File: src/rtl/irq_arbiter_if.sv
// Interrupt arbiter bus: raw lines and CSR control in, grant and trap request out.
interface irq_arbiter_if;
  logic       ext_irq_i;
  logic       sw_irq_i;
  logic       timer_irq_i;
  logic       mstatus_mie_i;
  logic [2:0] mie_i;
  logic       wfi_i;
  logic       trap_ack_i;
  logic       mret_i;
  logic [2:0] irq_o;
  logic       irq_req_o;
  logic [3:0] irq_cause_o;
  logic [2:0] pending_o;
  logic       wfi_sleep_o;

  modport master (
    output ext_irq_i, sw_irq_i, timer_irq_i, mstatus_mie_i, mie_i, wfi_i, trap_ack_i, mret_i,
    input  irq_o, irq_req_o, irq_cause_o, pending_o, wfi_sleep_o
  );

  modport slave (
    input  ext_irq_i, sw_irq_i, timer_irq_i, mstatus_mie_i, mie_i, wfi_i, trap_ack_i, mret_i,
    output irq_o, irq_req_o, irq_cause_o, pending_o, wfi_sleep_o
  );
endinterface

File: src/rtl/irq_arbiter.sv
// Machine-mode interrupt arbiter: sync, mask, fixed priority ext > sw > timer, trap handshake.
// Optional WFI sleep state enabled by defining NOX_IRQ_ARB_WFI_EN.
module irq_sync #(
  parameter int STAGES = 2
) (
  input  logic clk,
  input  logic rst,
  input  logic d,
  output logic q
);
  logic [STAGES-1:0] chain;

  always_ff @(posedge clk or negedge rst) begin
    if (!rst) chain <= '0;
    else      chain <= {chain[STAGES-2:0], d};
  end

  assign q = chain[STAGES-1];
endmodule

module irq_arbiter #(
  parameter int SYNC_STAGES = 2
) (
  input logic          clk,
  input logic          rst,
  irq_arbiter_if.slave bus
);
  localparam int NUM_LINES = 3;

  typedef enum logic [1:0] {
    IDLE   = 2'd0,
    REQ    = 2'd1,
    ACTIVE = 2'd2
`ifdef NOX_IRQ_ARB_WFI_EN
    ,
    SLEEP  = 2'd3
`endif
  } state_t;

  state_t               state, state_n;
  logic [NUM_LINES-1:0] raw, pending, eligible;
  logic [NUM_LINES-1:0] grant, grant_n, sel;
  logic [3:0]           cause, cause_n, sel_cause;
  logic                 req;
  logic                 fireable;

  // Bit order {timer, sw, ext} matches mie_i and the CSR irq struct.
  assign raw = {bus.timer_irq_i, bus.sw_irq_i, bus.ext_irq_i};

  irq_sync #(.STAGES(SYNC_STAGES)) u_sync [NUM_LINES-1:0] (
    .clk (clk),
    .rst (rst),
    .d   (raw),
    .q   (pending)
  );

  assign eligible = pending & bus.mie_i;
  assign fireable = (|eligible) & bus.mstatus_mie_i;

  always_comb begin
    sel       = '0;
    sel_cause = 4'd0;
    if (eligible[0]) begin
      sel       = 3'b001;
      sel_cause = 4'd11;
    end else if (eligible[1]) begin
      sel       = 3'b010;
      sel_cause = 4'd3;
    end else if (eligible[2]) begin
      sel       = 3'b100;
      sel_cause = 4'd7;
    end
  end

  always_comb begin
    state_n = state;
    grant_n = grant;
    cause_n = cause;
    case (state)
      IDLE: begin
        if (fireable) begin
          state_n = REQ;
          grant_n = sel;
          cause_n = sel_cause;
        end
`ifdef NOX_IRQ_ARB_WFI_EN
        else if (bus.wfi_i) state_n = SLEEP;
`endif
      end
      REQ: begin
        // Grant is frozen; only an ack or loss of the granted source moves us.
        if (bus.trap_ack_i) begin
          state_n = ACTIVE;
        end else if (!(|(grant & eligible)) || !bus.mstatus_mie_i) begin
          state_n = IDLE;
          grant_n = '0;
          cause_n = 4'd0;
        end
      end
      ACTIVE: begin
        if (bus.mret_i) begin
          state_n = IDLE;
          grant_n = '0;
          cause_n = 4'd0;
        end
      end
`ifdef NOX_IRQ_ARB_WFI_EN
      SLEEP: begin
        // Any enabled pending line wakes the hart, even with global MIE off.
        if (|eligible) begin
          if (bus.mstatus_mie_i) begin
            state_n = REQ;
            grant_n = sel;
            cause_n = sel_cause;
          end else begin
            state_n = IDLE;
          end
        end
      end
`endif
      default: begin
        state_n = IDLE;
        grant_n = '0;
        cause_n = 4'd0;
      end
    endcase
  end

  always_ff @(posedge clk or negedge rst) begin
    if (!rst) begin
      state <= IDLE;
      grant <= '0;
      cause <= 4'd0;
      req   <= 1'b0;
    end else begin
      state <= state_n;
      grant <= grant_n;
      cause <= cause_n;
      req   <= (state_n == REQ);
    end
  end

  assign bus.irq_o       = grant;
  assign bus.irq_req_o   = req;
  assign bus.irq_cause_o = cause;
  assign bus.pending_o   = pending;

`ifdef NOX_IRQ_ARB_WFI_EN
  assign bus.wfi_sleep_o = (state == SLEEP);
`else
  logic unused_wfi;
  assign unused_wfi      = bus.wfi_i;
  assign bus.wfi_sleep_o = 1'b0;
`endif
endmodule

File: src/flat_wrapper.sv
// flat-port wrapper written by rule: the top's interface ports become plain ports
module irq_arbiter_flat 
#(
  parameter int SYNC_STAGES = 2
)
  (clk, rst, bus_ext_irq_i, bus_sw_irq_i, bus_timer_irq_i, bus_mstatus_mie_i, bus_mie_i, bus_wfi_i, bus_trap_ack_i, bus_mret_i, bus_irq_o, bus_irq_req_o, bus_irq_cause_o, bus_pending_o, bus_wfi_sleep_o);
  irq_arbiter_if bus_i ();
  input logic clk;
  input logic rst;
  input wire logic [$bits(bus_i.ext_irq_i)-1:0] bus_ext_irq_i;
  input wire logic [$bits(bus_i.sw_irq_i)-1:0] bus_sw_irq_i;
  input wire logic [$bits(bus_i.timer_irq_i)-1:0] bus_timer_irq_i;
  input wire logic [$bits(bus_i.mstatus_mie_i)-1:0] bus_mstatus_mie_i;
  input wire logic [$bits(bus_i.mie_i)-1:0] bus_mie_i;
  input wire logic [$bits(bus_i.wfi_i)-1:0] bus_wfi_i;
  input wire logic [$bits(bus_i.trap_ack_i)-1:0] bus_trap_ack_i;
  input wire logic [$bits(bus_i.mret_i)-1:0] bus_mret_i;
  output wire logic [$bits(bus_i.irq_o)-1:0] bus_irq_o;
  output wire logic [$bits(bus_i.irq_req_o)-1:0] bus_irq_req_o;
  output wire logic [$bits(bus_i.irq_cause_o)-1:0] bus_irq_cause_o;
  output wire logic [$bits(bus_i.pending_o)-1:0] bus_pending_o;
  output wire logic [$bits(bus_i.wfi_sleep_o)-1:0] bus_wfi_sleep_o;
  assign bus_i.ext_irq_i = bus_ext_irq_i;
  assign bus_i.sw_irq_i = bus_sw_irq_i;
  assign bus_i.timer_irq_i = bus_timer_irq_i;
  assign bus_i.mstatus_mie_i = bus_mstatus_mie_i;
  assign bus_i.mie_i = bus_mie_i;
  assign bus_i.wfi_i = bus_wfi_i;
  assign bus_i.trap_ack_i = bus_trap_ack_i;
  assign bus_i.mret_i = bus_mret_i;
  assign bus_irq_o = bus_i.irq_o;
  assign bus_irq_req_o = bus_i.irq_req_o;
  assign bus_irq_cause_o = bus_i.irq_cause_o;
  assign bus_pending_o = bus_i.pending_o;
  assign bus_wfi_sleep_o = bus_i.wfi_sleep_o;
  irq_arbiter #(.SYNC_STAGES(SYNC_STAGES)) u_core (.clk(clk), .rst(rst), .bus(bus_i));
endmodule
File: config.mk
export PLATFORM = asap7
export DESIGN_NAME = irq_arbiter_flat
export DESIGN_NICKNAME = d
export VERILOG_FILES = /design/src/rtl/irq_arbiter_if.sv /design/src/rtl/irq_arbiter.sv /design/src/flat_wrapper.sv
export SDC_FILE = /design/constraint.sdc
export NUM_CORES = 1
export LEC_CHECK = 0
export ABC_AREA = 1
export BUFFER_PORTS_ARGS = -buffer_cell BUFx2_ASAP7_75t_R
export CAP_MARGIN = 25
export CORE_ASPECT_RATIO = 1.1
export CORE_UTILIZATION = 50
export CORNER = WC
export CTS_CLUSTER_DIAMETER = 30
export DETAILED_ROUTE_END_ITERATION = 10
export PLACE_DENSITY_LB_ADDON = 0.08
export SLEW_MARGIN = 30
export SYNTH_ARGS = -nofsm -noshare
export SYNTH_HDL_FRONTEND = slang
export SYNTH_HIERARCHICAL = 1
export SYNTH_MINIMUM_KEEP_SIZE = 0
export SYNTH_SLANG_ARGS = --single-unit
File: constraint.sdc
# times in ps, capacitances in fF
create_clock -name clk -period 810 [get_ports clk]
set_clock_uncertainty 5 [all_clocks]
set_input_delay 121.5 -clock clk [delete_from_list [all_inputs] [get_ports clk]]
set_output_delay 121.5 -clock clk [all_outputs]
set_load 0.5 [all_outputs]
== Word-level counts from Yosys, hierarchy flattened ==
Index checks and enable logic that the tools add are counted.

* Register bits: 16
* Bits of input ports: 12
* Output and inout bits: 12

* Equality and inequality tests: 7
* Multiplexer cells: 21
* Bitwise operators: 3
* Reduce and logical (&&, ||, !) cells: 7

{| class="wikitable"
|+ Operator list
! cell !! count
|-
| $mux W3 || 8
|-
| $mux W4 || 6
|-
| $pmux W4 S3 || 1
|-
| $pmux W3 S3 || 1
|-
| $mux W2 || 4
|-
| $and A3 B3 Y3 || 2
|-
| $pmux W2 S3 || 1
|-
| $reduce_or A3 Y1 || 2
|-
| $eq A2 B1 Y1 const B || 2
|-
| $ne A2 B1 Y1 const B || 2
|-
| $ne A2 B2 Y1 const B || 2
|-
| $reduce_and A4 Y1 || 1
|-
| $eq A2 B2 Y1 const B || 1
|-
| $logic_not A1 Y1 || 2
|-
| $logic_not A2 Y1 || 1
|-
| $and A1 B1 Y1 || 1
|-
| $logic_or A1 B1 Y1 || 1
|}

== Depth between registers and ports, before layout ==
Gate-level depths: netlist (run 1).

* Depth after elaboration: 9
* Gate-level depth with buffers: 7
* Gate-level depth less buffers: 7

== Hierarchy ==
Netlist (run 1), hierarchy kept.

{| class="wikitable"
|+ By module, submodules not included
! module !! times used !! cells an instance !! area each (µm²) !! sequential area each (µm²)
|-
| irq_arbiter || 1 || 57 || 7.377 || 2.274
|-
| irq_sync || 3 || 5 || 0.948 || 0.758
|}

== Least setup slack after synthesis (run 1) ==
OpenSTA, ideal clock, no wires.

* Kind: register -> register
* From: register u_core/bus.irq_req_o (netlist name)
* To: register u_core.cause[1], in the netlist u_core/bus.irq_cause_o[1]
* Library setup time: 38.5 ps
* Arrival time: 280.4 ps
* Data required time: 766.5 ps
* Setup slack: 486.1 ps
* Cell stages (with the launch flop): 7
* Cells stage by stage: DFFASRHQNx1 -> INVx5 -> AND3x4 -> OAI21x1 -> INVx4 -> NOR2x1 -> OAI21x1

{| class="wikitable"
|+ RTL lines
! what !! line !! source
|-
| end signal: assignment || irq_arbiter.sv:138 || <nowiki>cause <= cause_n;</nowiki>
|-
| end: declaration || irq_arbiter.sv:43 || <nowiki>logic [3:0] cause, cause_n, sel_cause;</nowiki>
|}

== Final worst setup path (run 1) ==
* From: register u_core.grant[0], in the netlist u_core/bus.irq_o[0]
* To: output bus_irq_o[0]

{| class="wikitable"
|+ RTL lines
! what !! line !! source
|-
| start: declaration || irq_arbiter.sv:42 || <nowiki>logic [NUM_LINES-1:0] grant, grant_n, sel;</nowiki>
|-
| start signal: assignment || irq_arbiter.sv:137 || <nowiki>grant <= grant_n;</nowiki>
|-
| end: declaration || flat_wrapper.sv:18 || <nowiki>output wire logic [$bits(bus_i.irq_o)-1:0] bus_irq_o;</nowiki>
|}

No word-level cell between the ends.

==> run metrics, run 1 <==
total of max-cap violations 0; Congestion Overflow GR 0; CTS H-tree depth 1; WP buf/inv 2; static leakage ~120 nW; Distinct cells, synth 21; hpwl dp between 100 and 150 um; setup repair bufs after CTS 0; Max stage delay on crit path between 100 and 150 ps; fin crit share 0.444; startpoint types flip-flop; worst reg-to-reg path cell count 6; fin area around 13 um^2; Worst Hold Class in2reg; global-route wire length before repair roughly 250 um; Die X roughly 6.3 um; worst hold path depth 1; n_diodes 0; synthesized netlist cell count just over 70; CTS tree built; final wirelength roughly 140 um; outcome completed; root buffer cell BUFx2; leading cell type in the layout, fill and taps excluded BUFx2; Die Span Y a little under 7 um; Yosys Warn Count 36; Setup TNS 0 ps; reg2reg setup slack 473 ps; worst-path cell with the longest stage delay DFFASRHQNx1; Starting Density 0.522; Routed Antenna Nets 0; Total Die Area 42.5 um^2; Pre-antenna DRT Iters 2; via count 642; worst path required time 684 ps; max-slew violations 0; share of layout cells above drive strength 1 0.400; vias in the first global route approximately 660; Setup-failing EPs final 0; hold buffer count at CTS 0; Avg Cell Area, Syn approximately 0.14 um^2; Longest Clk Path Bufs 2; Placement Cell Area between 10 and 15 um^2; Routability Congestion around 0.48; Slew @ Worst Pin approximately 120 ps; largest net degree at the start of global routing 13; slew margin rel. 0.639; kind of critical path reg2out; mapped cell area around 10 um^2; Seq cells post-synth 12; Num CTS Buffers 3; most frequent cells in the layout 24 x BUFx2, 12 x DFFASRHQNx1, 12 x TIEHIx1, 9 x INVx1, 8 x OAI21x1; WL/cell between 1 and 1.5 um; Hold Fails Final Rpt 0; Vias per Instance ~4.8; worst skew pair latency 58 ps; pwr dens ~2400 nW/um^2; VDD IR-drop max between 0.7 and 0.8 mV; fin nets 114; DR iter-0 viols 16; min Tclk post-route 360 ps; drt drc 0; worst-path fanout max 3; largest cells by area after synthesis DFFASRHQNx1 45%, OAI21x1 9.1%, NAND3x1 7.8%; Cells after DPL 131; non-filler instance count after layout between 100 and 150; Critical Path Stages 2; port buffer count 21; WP data arrival between 200 and 250 ps; fill cell count 130; Clock Pin Slew Worst Setup and Hold Paths 30 ps; Hold Slack between 50 and 60 ps; crit-path leading delay family flip-flops; Core Area about 20 um^2; critical-path cell list INVx1 -> BUFx2; post-synth top area cell DFFASRHQNx1; fmax 2.78 GHz; PostCTS Resize Cnt 0; total track usage 0.0480; synthesis-to-layout area growth 27.4%; Yosys top cell area share 0.445; Crit. End Element output pin; I/O pin total 24; RSZ-0062 raised after global routing no; row count 17; register area share after synthesis 0.445; Sink Count 12
logic make-up after synthesis:
kind of cell | Yosys count | share of synthesized area
compound gates | 12 | 0.143
buf+inv | 22 | 0.134
flops | 12 | 0.445
other cells | 5 | 0.0214
simple gates | 21 | 0.257
worst register-to-register path, stage by stage (launching register included):
cell and delay [ps]:
DFFASRHQNx1 123, INVx5 23, AND3x4 39, OAI21x1 43
INVx4 30, OAI21x1 24, NAND2x2 22
Yosys cell counts:
library cell and number:
DFFASRHQNx1 12, INVx1 9, OAI21x1 8, INVx3 6, NAND2x2 5, NAND3x1 5, BUFx2 4, NAND2x1 4
TIEHIx1 4, NOR2x1 3, AOI21x1 2, AND2x2 1, AND3x1 1, AND3x4 1, AND4x1 1, AOI22x1 1
INVx2 1, INVx4 1, INVx5 1, OAI22x1 1, TIELOx1 1
state kept, by name, summed over array words and instances, names as in the netlist:
signal	cells
u_core/bus.irq_o	2
u_core/u_sync/chain	6
u_core/bus.irq_cause_o	2
u_core/state	1
u_core/bus.irq_req_o	1
power by group:
part | internal (mW) | total [mW] | switching [mW]
combinational | 0.00476 | 0.0112 | 0.00634
sequential | 0.0124 | 0.0138 | 0.00135
clock | 0.00296 | 0.00685 | 0.00388
total | 0.0202 | 0.0319 | 0.0116
final cells by class:
| cell class | count | area (um^2) | share of cell area |
|---|---|---|---|
| well taps | 34 | 0.991 | 0.0761 |
| flip-flops and latches | 12 | 4.55 | 0.349 |
| repair buffers | 21 | 1.53 | 0.118 |
| clock buffers | 3 | 0.219 | 0.0168 |
| tie cells | 13 | 0.569 | 0.0437 |
| inverters | 18 | 1.08 | 0.0829 |
| multi-input cells | 33 | 4.08 | 0.314 |
through the flow:
step,util,total power [mW],setup WS (ps)
final,0.665,0.0319,450
after floorplan,-,0.0223,486
after detailed placement,0.654,0.0254,440
after CTS,0.665,0.0322,448
after global routing,0.665,0.0335,438
after global placement,0.654,0.0253,443
final timing paths:
check / startpoint / end
worst max-delay path: u_core/bus.irq_o[0] / bus_irq_o[0]
worst min-delay path: bus_sw_irq_i / u_core/u_sync[1]/chain[0]
worst max register to register: u_core/bus.irq_req_o / u_core/bus.irq_o[0]
worst min register to register: u_core/u_sync[1]/chain[0] / u_core/u_sync[1]/chain[1]
max in group asynchronous: rst / u_core/bus.irq_o[1]
min in group asynchronous: rst / u_core/u_sync[2]/chain[1]
routing by layer:
| layer | global-route usage | vias to the layer above | wire (um) |
|---|---|---|---|
| M7 | 0 | - | 0 |
| M6 | 0 | 0 | 0 |
| M5 | 0.0413 | 0 | 17 |
| M4 | 0.0262 | 19 | 13 |
| M3 | 0.0863 | 36 | 62 |
| M2 | 0.0868 | 332 | 50 |
| M1 | - | 255 | - |
Note: power is estimated with default switching activity, not from simulation.
==> run 2, diff against run 1 <==
--- a/config.mk
+++ b/config.mk
@@ -5,11 +5,11 @@
 export SDC_FILE = /design/constraint.sdc
 export NUM_CORES = 1
 export LEC_CHECK = 0
-export ABC_AREA = 1
+export ABC_AREA = 0
 export BUFFER_PORTS_ARGS = -buffer_cell BUFx2_ASAP7_75t_R
 export CAP_MARGIN = 25
 export CORE_ASPECT_RATIO = 1.1
-export CORE_UTILIZATION = 50
+export CORE_UTILIZATION = 44
 export CORNER = WC
 export CTS_CLUSTER_DIAMETER = 30
 export DETAILED_ROUTE_END_ITERATION = 10
==> constraint.sdc (replaced) <==
# times in ps, capacitances in fF
create_clock -name clk -period 290 [get_ports clk]
set_clock_uncertainty 5 [all_clocks]
set_input_delay 43.5 -clock clk [delete_from_list [all_inputs] [get_ports clk]]
set_output_delay 43.5 -clock clk [all_outputs]
set_load 0.5 [all_outputs]
==> run 2 against run 1 <==
Register-to-register slack got worse by 530 ps. Flip-flop and latch count stayed put. Highest routed layer unchanged. Largest power group is now combinational logic. Cell area grew 3.4%. Critical path type is now reg2reg. Critical path depth grew 4. Combinational power increased to 3.8 times the previous value. The flow now finishes with violations (setup timing). Cell count up 7.5%. Die area hardly changed. Wire length is 16% higher. Area after synthesis decreased by 12%.
==> run metrics, run 2 <==
outcome complete, but fails checks; failing checks setup timing; Pre-antenna DRT Iters 2; Seq cells post-synth 12; Worst R2R End u_core/bus.irq_cause_o[2]; VDD IR-drop max ~2.7 mV; row count 17; Distinct cells, synth 24; most frequent cells after synthesis 12 x DFFASRHQNx1, 7 x INVx3, 5 x BUFx2, 4 x INVx1, 4 x TIEHIx1; largest cells by area after synthesis DFFASRHQNx1 51%, INVx3 5.7%, BUFx2 4.1%; DR WL M4 about 15 um; pwr dens between 7000 and 8000 nW/um^2; total track usage 0.0510; Yosys top cell area share 0.506; leading cell type in the layout, fill and taps excluded BUFx2; Vias per Instance roughly 4.8; startpoint types flip-flop; Yosys Warn Count 36; synthesized netlist cell count 63; Clock Pin Slew Worst Setup and Hold Paths roughly 33 ps; worst skew pair latency around 59 ps; share of layout cells above drive strength 1 0.573; DR iter-0 viols 9; Final WS setup -55.2 ps; Sink Count 12; worst path required time between 300 and 400 ps; non-filler instance count after layout 144; fin crit share 1.19; Top FF cell, synth DFFASRHQNx1; reg2reg setup slack -55 ps; reg2reg start u_core/u_sync[0]/chain[1]; hpwl dp 129 um; Async S/R FF share, synth 1.00; Starting Density 0.459; Hold Fails Final Rpt 0; mapped cell area 8.98 um^2; Routed Antenna Nets 0; WL M3 between 70 and 80 um; max-slew violations 0; fin nets roughly 120; fin area between 10 and 15 um^2; drt drc 0; RSZ-0062 raised after global routing yes; Worst Hold Class in2async; fmax just under 3 GHz; WP data arrival slightly below 400 ps; global-route wire length before repair roughly 270 um; Avg Cell Area, Syn 0.143 um^2; min Tclk post-route around 350 ps; n_diodes 0; root buffer cell BUFx2; Top reg by flops u_core/u_sync/chain; Total Die Area approximately 42 um^2; I/O pin total 24; Hold Slack around 1.2 ps; synthesis-to-layout area growth 49.8%; vias in the first global route 664; count leader, synth DFFASRHQNx1; total of max-cap violations 0; WL/cell 1.15 um; CTS H-tree depth 1; worst reg-to-reg path cell count 6; final wirelength roughly 170 um; port buffer count 21; worst-path fanout max 6; Num CTS Buffers 3; static leakage roughly 140 nW; Setup TNS -271 ps; via count 690; Cells after DPL ~130; most frequent cells in the layout 37 x BUFx2, 12 x DFFASRHQNx1, 12 x TIEHIx1, 7 x INVx3, 5 x BUFx3; kind of critical path reg2reg; Placement Cell Area about 12 um^2; Core Area 19.6 um^2; clock share of power 0.192; post-synth top area cell DFFASRHQNx1; slew margin rel. 0.745; Crit. End Element flip-flop; Routability Congestion 0.484; CTS tree built; switch share 0.310; max reg flops 6; wl on M2 60 um; Congestion Overflow GR 0; Slew @ Worst Pin slightly above 80 ps; sequential share of power 0.395; combinational power share 0.413; fill cell count 131; internal power around 72 uW; Longest Clk Path Bufs 2; net load switching power around 32 uW; Die Span Y 6.74 um; largest net degree at the start of global routing 13; Setup-failing EPs final 8; Die X between 6 and 7 um; register area share after synthesis 0.506
run 2: final cells by class:
| cell class | instances | area, um^2 | area share |
|---|---|---|---|
| Clock buffer | 3 | 0.219 | 0.0163 |
| Multi-Input combinational cell | 26 | 2.77 | 0.206 |
| Tap cell | 34 | 0.991 | 0.0737 |
| Sequential cell | 12 | 4.55 | 0.338 |
| Inverter | 13 | 0.860 | 0.0639 |
| Tie cell | 13 | 0.569 | 0.0423 |
| Timing Repair Buffer | 43 | 3.50 | 0.260 |
run 2: what timing repair did:
| action | 4_1_cts | 5_1_grt |
|---|---|---|
| setup buffers | 2 | 3 |
| hold endpoints to repair | 15 | 2 |
| setup endpoints to repair | 10 | 11 |
| hold buffers | 4 | 2 |
| pin swaps | 8 | 5 |
| gates resized for setup | 11 | 5 |
run 2: power groups by stage:
| stage | logic, mW | registers (mW) | clock network (mW) |
|---|---|---|---|
| after floorplan | 0.0245 | 0.0418 | 0 |
| after global placement | 0.0371 | 0.0420 | 0 |
| after detailed placement | 0.0373 | 0.0420 | 0 |
| after CTS | 0.0415 | 0.0412 | 0.0203 |
| after global routing | 0.0455 | 0.0415 | 0.0210 |
| final | 0.0430 | 0.0412 | 0.0199 |
run 2: how the worst max path moves through the flow:
stage / from / end / slack, ps / depth (start not counted)
after floorplan: u_core/u_sync[0]/chain[1] / u_core/bus.irq_o[0] / -67 / 7
after global placement: u_core/u_sync[0]/chain[1] / u_core/bus.irq_cause_o[1] / -52 / 6
after detailed placement: u_core/u_sync[0]/chain[1] / u_core/bus.irq_cause_o[1] / -54 / 6
after CTS: u_core/u_sync[0]/chain[1] / u_core/bus.irq_cause_o[1] / -57 / 6
after global routing: u_core/u_sync[0]/chain[1] / u_core/bus.irq_cause_o[1] / -62 / 6
final: u_core/u_sync[0]/chain[1] / u_core/bus.irq_cause_o[2] / -55 / 6
run 2: layer usage:
layer | GRT usage | part of all wire
M2 | 0.0960 | 0.36
M3 | 0.103 | 0.48
M4 | 0.0282 | 0.090
M5 | 0.0243 | 0.060
M6 | 0 | 0
M7 | 0 | 0
run 2: cells by family after synthesis:
logic type | synth area share
buffers and inverters | 0.162
AO/OA/AOI/OAI | 0.117
flip-flops | 0.506
AND/OR/NAND/NOR | 0.190
other | 0.0244
run 2: stage by stage:
stage | util | worst slack (ps) | power, mW
global route | 0.687 | -62.1 | 0.108
detailed placement | 0.620 | -53.6 | 0.0793
global placement | 0.620 | -51.9 | 0.0790
finish | 0.687 | -55.2 | 0.104
floorplan | - | -66.8 | 0.0663
CTS | 0.668 | -57.1 | 0.103
run 2: worst max-delay path, stage by stage (launching register included):
cell and delay, ps:
DFFASRHQNx1 96, INVx3 17, AND2x4 29, AO32x1 45
OA21x2 49, OR4x2 70, OA21x2 29
